`src/rtl/uart_transmitter_if.sv`:
```
// rtl/uart_transmitter_if.sv - byte request/serial status bundle for the UART transmitter
interface uart_transmitter_if;
  logic [7:0] tx_data;
  logic       tx_start;
  logic       tx_ready;
  logic       tx_serial;
  logic       tx_done;
  logic       bit_tick;

  modport master (
    output tx_data, tx_start,
    input  tx_ready, tx_serial, tx_done, bit_tick
  );

  modport slave (
    input  tx_data, tx_start,
    output tx_ready, tx_serial, tx_done, bit_tick
  );
endinterface

```
`src/rtl/uart_transmitter.sv`:
```
// rtl/uart_transmitter.sv - 8N1 UART transmitter with registered serial line
// One byte per frame: start bit, 8 data bits LSB first, stop bit, each CLKS_PER_BIT clocks long.
module uart_transmitter #(
  parameter int CLK_FREQ  = 25_000_000,
  parameter int BAUD_RATE = 115_200
) (
  input  logic               clk_25mhz,
  input  logic               reset,
  uart_transmitter_if.slave  bus
);
  localparam int CLKS_PER_BIT = CLK_FREQ / BAUD_RATE;
  localparam int CNT_W        = (CLKS_PER_BIT > 1) ? $clog2(CLKS_PER_BIT) : 1;
  localparam logic [CNT_W-1:0] CNT_LAST = CNT_W'(CLKS_PER_BIT - 1);

  typedef enum logic [1:0] {IDLE, START, DATA, STOP} state_t;

  state_t           state, state_n;
  logic [CNT_W-1:0] cnt, cnt_n;
  logic [2:0]       bit_idx, bit_idx_n;
  logic [7:0]       shreg, shreg_n;
  logic             serial_q, serial_n;
  logic             done_q, done_n;
  logic             last_clk;

  assign last_clk = (cnt == CNT_LAST);

  always_ff @(posedge clk_25mhz or posedge reset) begin
    if (reset) begin
      state    <= IDLE;
      cnt      <= '0;
      bit_idx  <= '0;
      shreg    <= '0;
      serial_q <= 1'b1;
      done_q   <= 1'b0;
    end else begin
      state    <= state_n;
      cnt      <= cnt_n;
      bit_idx  <= bit_idx_n;
      shreg    <= shreg_n;
      serial_q <= serial_n;
      done_q   <= done_n;
    end
  end

  // serial_n is the line value for the next bit, so the output stays a flop
  always_comb begin
    state_n   = state;
    cnt_n     = cnt;
    bit_idx_n = bit_idx;
    shreg_n   = shreg;
    serial_n  = serial_q;
    done_n    = 1'b0;
    case (state)
      IDLE: begin
        cnt_n    = '0;
        serial_n = 1'b1;
        if (bus.tx_start) begin
          shreg_n  = bus.tx_data;
          state_n  = START;
          serial_n = 1'b0;
        end
      end
      START: begin
        if (last_clk) begin
          cnt_n     = '0;
          bit_idx_n = '0;
          serial_n  = shreg[0];
          state_n   = DATA;
        end else begin
          cnt_n = cnt + 1'b1;
        end
      end
      DATA: begin
        if (last_clk) begin
          cnt_n = '0;
          if (bit_idx == 3'd7) begin
            serial_n = 1'b1;
            state_n  = STOP;
          end else begin
            bit_idx_n = bit_idx + 3'd1;
            shreg_n   = {1'b0, shreg[7:1]};
            serial_n  = shreg[1];
          end
        end else begin
          cnt_n = cnt + 1'b1;
        end
      end
      STOP: begin
        if (last_clk) begin
          cnt_n    = '0;
          serial_n = 1'b1;
          done_n   = 1'b1;
          state_n  = IDLE;
        end else begin
          cnt_n = cnt + 1'b1;
        end
      end
      default: begin
        state_n  = IDLE;
        cnt_n    = '0;
        serial_n = 1'b1;
      end
    endcase
  end

  assign bus.tx_ready  = (state == IDLE);
  assign bus.tx_serial = serial_q;
  assign bus.tx_done   = done_q;
  assign bus.bit_tick  = (state != IDLE) && last_clk;
endmodule

```
`src/flat_wrapper.sv`:
```
// flat-port wrapper written by rule: the top's interface ports become plain ports
module uart_transmitter_flat 
#(
  parameter int CLK_FREQ  = 25_000_000,
  parameter int BAUD_RATE = 115_200
)
  (clk_25mhz, reset, bus_tx_data, bus_tx_start, bus_tx_ready, bus_tx_serial, bus_tx_done, bus_bit_tick);
  uart_transmitter_if bus_i ();
  input  logic clk_25mhz;
  input  logic reset;
  input wire logic [$bits(bus_i.tx_data)-1:0] bus_tx_data;
  input wire logic [$bits(bus_i.tx_start)-1:0] bus_tx_start;
  output wire logic [$bits(bus_i.tx_ready)-1:0] bus_tx_ready;
  output wire logic [$bits(bus_i.tx_serial)-1:0] bus_tx_serial;
  output wire logic [$bits(bus_i.tx_done)-1:0] bus_tx_done;
  output wire logic [$bits(bus_i.bit_tick)-1:0] bus_bit_tick;
  assign bus_i.tx_data = bus_tx_data;
  assign bus_i.tx_start = bus_tx_start;
  assign bus_tx_ready = bus_i.tx_ready;
  assign bus_tx_serial = bus_i.tx_serial;
  assign bus_tx_done = bus_i.tx_done;
  assign bus_bit_tick = bus_i.bit_tick;
  uart_transmitter #(.CLK_FREQ(CLK_FREQ), .BAUD_RATE(BAUD_RATE)) u_core (.clk_25mhz(clk_25mhz), .reset(reset), .bus(bus_i));
endmodule
```
`config.mk`:
```
export PLATFORM = ihp-sg13g2
export DESIGN_NAME = uart_transmitter_flat
export DESIGN_NICKNAME = d
export VERILOG_FILES = /design/src/rtl/uart_transmitter_if.sv /design/src/rtl/uart_transmitter.sv /design/src/flat_wrapper.sv
export SDC_FILE = /design/constraint.sdc
export NUM_CORES = 1
export LEC_CHECK = 0
export BUFFER_PORTS_ARGS = -buffer_cell sg13g2_buf_2
export CAP_MARGIN = 20
export CORE_ASPECT_RATIO = 0.8
export CORE_UTILIZATION = 34
export CTS_CLUSTER_DIAMETER = 120
export DETAILED_ROUTE_END_ITERATION = 7
export GPL_TIMING_DRIVEN = 0
export PLACE_DENSITY = 0.57
export SETUP_SLACK_MARGIN = 0.1
export SYNTH_ARGS = -nofsm -noshare
export SYNTH_HDL_FRONTEND = slang
export SYNTH_SLANG_ARGS = --single-unit
```
`constraint.sdc`:
```
create_clock -name clk_25mhz -period 3.2 [get_ports clk_25mhz]
set_clock_uncertainty 0.2 [all_clocks]
set_input_delay 0.32 -clock clk_25mhz [delete_from_list [all_inputs] [get_ports clk_25mhz]]
set_output_delay 0.32 -clock clk_25mhz [all_outputs]
set_load 0.005 [all_outputs]
```
==> impl_metrics.yaml, run 1 <==
place:
  place_congestion: 0.439
  hpwl_um: 2480
  dp.cells: 135
  io_buffers: 14
sta:
  post-route-period-util_pct: 46.0
  period_needed_ns: 1.47
  rsz0062_at_grt: "no"
  hold_viol: 0
  tightestPinTransition_ns: 0.274
  slew_headroom_pct: 89.1
  setup_violations: 0
  holdWs_ns: 0.113
  tns_ns: 0
  finalMaxSlewViolations: 0
  max_freq_mhz: 680
  drv_fanout: 0
cts:
  h-tree-depth: 2
  cts-root-buf: "buf_4"
  clock_latency_ns: 0.19
  path_clk_slew_ns: 0.05
  post_cts_resize_count: 0
  cts_buffer_depth: 2
  tritoncts: "built"
  holdBufCountCts: 0
  post-cts-setup-buffer-count: 0
  cts_made_buffers: 5
  cts.sinks: 23
synth:
  yosysWarnings: 1
  netlist.area_leader.share_pct: 52.8
  ys_ff_latch: 23
  synth_nets: 125
  synth.top_cells.by_count: "23 x dfrbpq_1, 16 x nor2_1, 15 x mux2_1"
  synthFlopType: "dfrbpq_1"
  synthTopCellsByArea: "dfrbpq_1 53%, mux2_1 13%, nor2_1 5.4%"
  synth_cell_types: 25
  syn_area_per_cell_um2: 18.7
  yosysTopAreaCell: "dfrbpq_1"
  netlist_instances: 114
  synth_area_mm2: 0.00214
  yosysSeqAreaShare_pct: 52.8
  synth.most_common_cell: "dfrbpq_1"
floorplan:
  die-area_mm2: 0.0131
  initial_utilization_pct: 35.5
  ioPinCount: 15
  dieWidth_um: 124
  die_h_um: 106
  coreArea_mm2: 0.00601
  rows: 18
  nWellTaps: 0
route:
  drt-pass1-iter-count: 4
  drtIter0Drc: 82
  drc: 0
  wl_metal4_um: 35
  wl_per_cell_um: 23.5
  ant_nets: 0
  vias_per_cell: 6.01
  wirelength_um: 3310
  dr_total_vias: 847
  wirelength_metal2_um: 1900
  dr_wl_metal3_um: 1380
power_and_ir_drop:
  power_density_mw_per_mm2: 215
  ir_drop_mv: 1.59
  power_leakage_nw: 237
  power_uw: 515
worst_setup_path:
  crit_type: "flip-flop to flip-flop"
  rrSetupSlack_ns: 1.73
  cp.required_ns: 3.07
  cp-start-kind: "flip-flop"
  path_cells: "and2_1, and4_1, buf_8, buf_1, a22oi_1, buf_4, mux2_1"
  cp_top_family: "buffers and inverters"
  worstPathMaxFanout: 8
  critPathMaxStageDelay_ns: 0.22
  arrival_ns: 1.34
  slowest_stage: "dfrbpq_1"
  endpoint_kind: "flip-flop"
  crit_buf_inv: 3
flow_run:
  cap_violations: 0
cells_and_area:
  syn_to_final_growth_pct: 12.0
  finalNonFillerCells: 141
  diodes: 0
  fin_util_pct: 39.8
  final_nets: 153
  drive_above_1_share_pct: 15.6
global_routing:
  grt_pass1_wl_um: 5720
  grt_usage_pct: 3.99
  overflow: 0
  antenna_found_initial: 0
  grt_max_degree: 9
  grt_pass1_vias: 950
outcome:
  status: "completed"
hold_path:
  hp-class: "flip-flop to flip-flop"
-- worst paths after layout --
kind                                     end       startpoint  cells past startpoint
max reg2reg                  u_core.shreg[2]    u_core.cnt[3]                      7
max in group asynchronous  u_core.bit_idx[1]            reset                      4
min reg2reg                  u_core.shreg[7]  u_core.shreg[7]                      1
max                          u_core.shreg[2]    u_core.cnt[3]                      7
min                          u_core.shreg[7]  u_core.shreg[7]                      1
min in group asynchronous    u_core.state[0]            reset                      3
-- stage by stage --
stage / setup slack, ns / area, um2
final: 1.73 / 2390
after global routing: 1.62 / 2390
after CTS: 1.72 / 2390
after detailed placement: 1.76 / 2310
after global placement: 1.83 / 2260
after floorplan: 2.03 / 2140
-- logic make-up (layout without fill, tap and decap cells) --
family | count (synthesis) | count (layout) | synth area share, %
simple gates | 45 | 45 | 18.7
mux | 15 | 15 | 12.7
buf+inv | 13 | 40 | 4.93
flops | 23 | 23 | 52.8
xor+xnor | 8 | 8 | 5.44
compound gates | 10 | 10 | 5.43
-- power by group --
group / internal, mW / switching [mW]
logic: 0.00598 / 0.00590
clock network: 0.0586 / 0.0632
registers: 0.381 / 0
total: 0.445 / 0.0691
-- layer usage --
layer,up-vias,share of wire (%),GRT usage [%]
Metal1,464,-,-
Metal2,377,57,10.7
Metal3,6,42,6.01
Metal4,0,1.1,0
Metal5,-,0,0
-- worst reg2reg max path, delay by kind of cell, from the launching register on --
kind	cells	stage delay (ns)
buf+inv	3	0.36
simple gates	2	0.33
mux	1	0.14
compound gates	1	0.10
flops	1	0.22
-- state kept, by name (all words and copies together) (netlist names) --
name and count:
u_core.bit_idx 3, u_core.bus.tx_done 1, u_core.bus.tx_serial 1, u_core.cnt 8, u_core.shreg 8, u_core.state 2
-- layout make-up --
type	count	area, um2
buffer	6	67.1
clock buffer	5	72.6
clock inverter	1	5.44
fill	372	3620
inverter	7	38.1
multi-input combinational	78	904
sequential	23	1130
timing repair buffer	21	178
-- cells in the final DEF, fill, tap and decap left out, drive strengths merged --
cell type	count
a21o	1
a21oi	1
a221oi	3
a22oi	3
and2	3
and3	2
and4	2
buf	32
dfrbpq	23
inv	8
mux2	15
nand2	4
nand2b	2
nand3	3
nand4	3
nor2	16
nor2b	4
nor3	4
o21ai	2
or2	2
xnor2	5
xor2	3
Note: power is estimated with default switching activity, not from simulation.
==> inputs of run 2 (changes only) <==
- PLACE_DENSITY: 0.57 -> 0.59
- clock period: 3.2 -> 1.3 ns (I/O delays scaled with it)
==> run 2 against run 1 <==
- core utilization up 3.2 points
- hold slack worse by 0.088 ns
- count of clock-buffer cells in the layout is the same
- first-iteration DRC count is 37% lower
- largest cell class unchanged
- highest routed layer unchanged
==> impl_metrics.yaml, run 2 (synthesis gave the netlist of run 1 again) <==
outcome:
  status: "completed"
floorplan:
  die-area_mm2: 0.0131
  ioPinCount: 15
  initial_utilization_pct: 35.5
  nWellTaps: 0
  coreArea_mm2: 0.00601
  dieWidth_um: 124
  die_h_um: 106
  rows: 18
worst_setup_path:
  crit_type: "flip-flop to flip-flop"
  worstPathMaxFanout: 8
  endpoint_kind: "flip-flop"
  cp.required_ns: 1.17
  cp-start-kind: "flip-flop"
  arrival_ns: 1.15
sta:
  post-route-period-util_pct: 98.3
  slew_headroom_pct: 90.9
  finalMaxSlewViolations: 0
  period_needed_ns: 1.28
  setup_violations: 0
  tightestPinTransition_ns: 0.228
  drv_fanout: 0
  fin_ws_ns: 0.0224
  max_freq_mhz: 783
  tns_ns: 0
  rsz0062_at_grt: "yes"
  hold_viol: 0
cts:
  h-tree-depth: 2
  cts-root-buf: "buf_4"
  cts_buffer_depth: 2
  cts.sinks: 23
  tritoncts: "built"
  cts_made_buffers: 5
  clock_latency_ns: 0.19
  path_clk_slew_ns: 0.04
power_and_ir_drop:
  power_mw: 1.27
  power_leakage_nw: 228
  ir_drop_mv: 2.41
  power_density_mw_per_mm2: 491
cells_and_area:
  syn_to_final_growth_pct: 21.1
  diodes: 0
  finalNonFillerCells: 152
  final_nets: 164
  seq_area_mm2: 0.00114
  reg_top3: "u_core.cnt: 8 flops, u_core.shreg: 8 flops, u_core.bit_idx: 3 flops"
  drive_above_1_share_pct: 24.3
  layout_common_cells: "17 x buf_2, 17 x dfrbpq_1, 15 x mux2_1, 15 x buf_1, 14 x nor2_1"
  multi_input_area_um2: 920
  n_fill_cell: 364
global_routing:
  grt_max_degree: 9
  overflow: 0
  grt_usage_pct: 3.86
  grt_pass1_vias: 927
  grt_pass1_wl_um: 5570
  antenna_found_initial: 0
route:
  wirelength_metal2_um: 2060
  dr_wl_metal3_um: 1390
  drtIter0Drc: 52
  wirelength_um: 3460
  ant_nets: 0
  vias_per_cell: 5.80
  wl_metal4_um: 11
  drc: 0
  wl_per_cell_um: 22.7
  drt-pass1-iter-count: 4
  dr_total_vias: 881
flow_run:
  cap_violations: 0
place:
  io_buffers: 14
  post-place-ws_ns: -0.131
  dp.cells: 135
  hpwl_um: 2480
  place_congestion: 0.446
hold_path:
  hp-class: "input pin to flip-flop"
run 2: changes by cell type in the layout (fill, tap and decap cells not counted), moves of 2 or more:
cell / previous run / this run
nor2_2: 0 / 2
dfrbpq_1: 23 / 17
nor2_1: 16 / 14
buf_8: 1 / 3
buf_2: 14 / 17
buf_1: 11 / 15
dlygate4sd3_1: 0 / 2
dfrbpq_2: 0 / 6
run 2: power breakdown:
part / switching, mW / total (mW) / internal, mW
Clock: 0.153 / 0.297 / 0.144
Sequential: 0 / 0.940 / 0.940
Combinational: 0.0147 / 0.0326 / 0.0179
Total: 0.168 / 1.27 / 1.10
run 2: area by class of cell:
class                           instances  area share, %
Buffer                                  6           3.65
Clock buffer                            5           2.81
Clock inverter                          1          0.211
Inverter                                7           1.47
Multi-Input combinational cell         78           35.6
Sequential cell                        23           44.0
Timing Repair Buffer                   32           12.3
run 2: path summary, 6_finish.rpt:
path / start / depth (start not counted) / slack, ns / end
setup / recovery: u_core.cnt[7] / 7 / 0.02 / u_core.shreg[1]
hold / removal: bus_tx_data[3] / 3 / 0.03 / u_core.shreg[3]
setup reg to reg: u_core.cnt[7] / 7 / 0.02 / u_core.shreg[1]
hold reg to reg: u_core.cnt[0] / 1 / 0.11 / u_core.cnt[0]
max in group asynchronous: reset / 4 / 0.56 / u_core.cnt[5]
min in group asynchronous: reset / 3 / 0.04 / u_core.state[1]
run 2: through the flow:
step           util, %  hold WS [ns]  area [um2]
2_1_floorplan        -        0.0851        2140
3_3_place_gp      37.7        0.0999        2260
3_5_place_dp      38.5         0.107        2310
4_1_cts           42.4        0.0162        2550
5_1_grt           43.0        0.0215        2590
6_report          43.0        0.0256        2590
run 2: repair_timing:
action / in CTS / in global routing
hold buffers: 2 / 0
setup endpoints to repair: 15 / 14
endpoints found under the hold margin: 1 / 0
pin swaps: 6 / 3
gates resized for setup: 15 / 6
setup buffers: 7 / 2
run 2: worst max-delay path, cell delays in order (launching register included):
cell,delay [ns]
dfrbpq_2,0.19
nor2b_2,0.10
and4_1,0.20
buf_8,0.09
buf_16,0.06
a22oi_1,0.07
buf_8,0.11
mux2_1,0.13
run 2: routing by layer:
metal	share of wire, %	track usage, %	vias to the layer above
Metal1	-	-	484
Metal2	60	10.7	391
Metal3	40	5.53	6
Metal4	0.32	0	0
Metal5	0	0	-
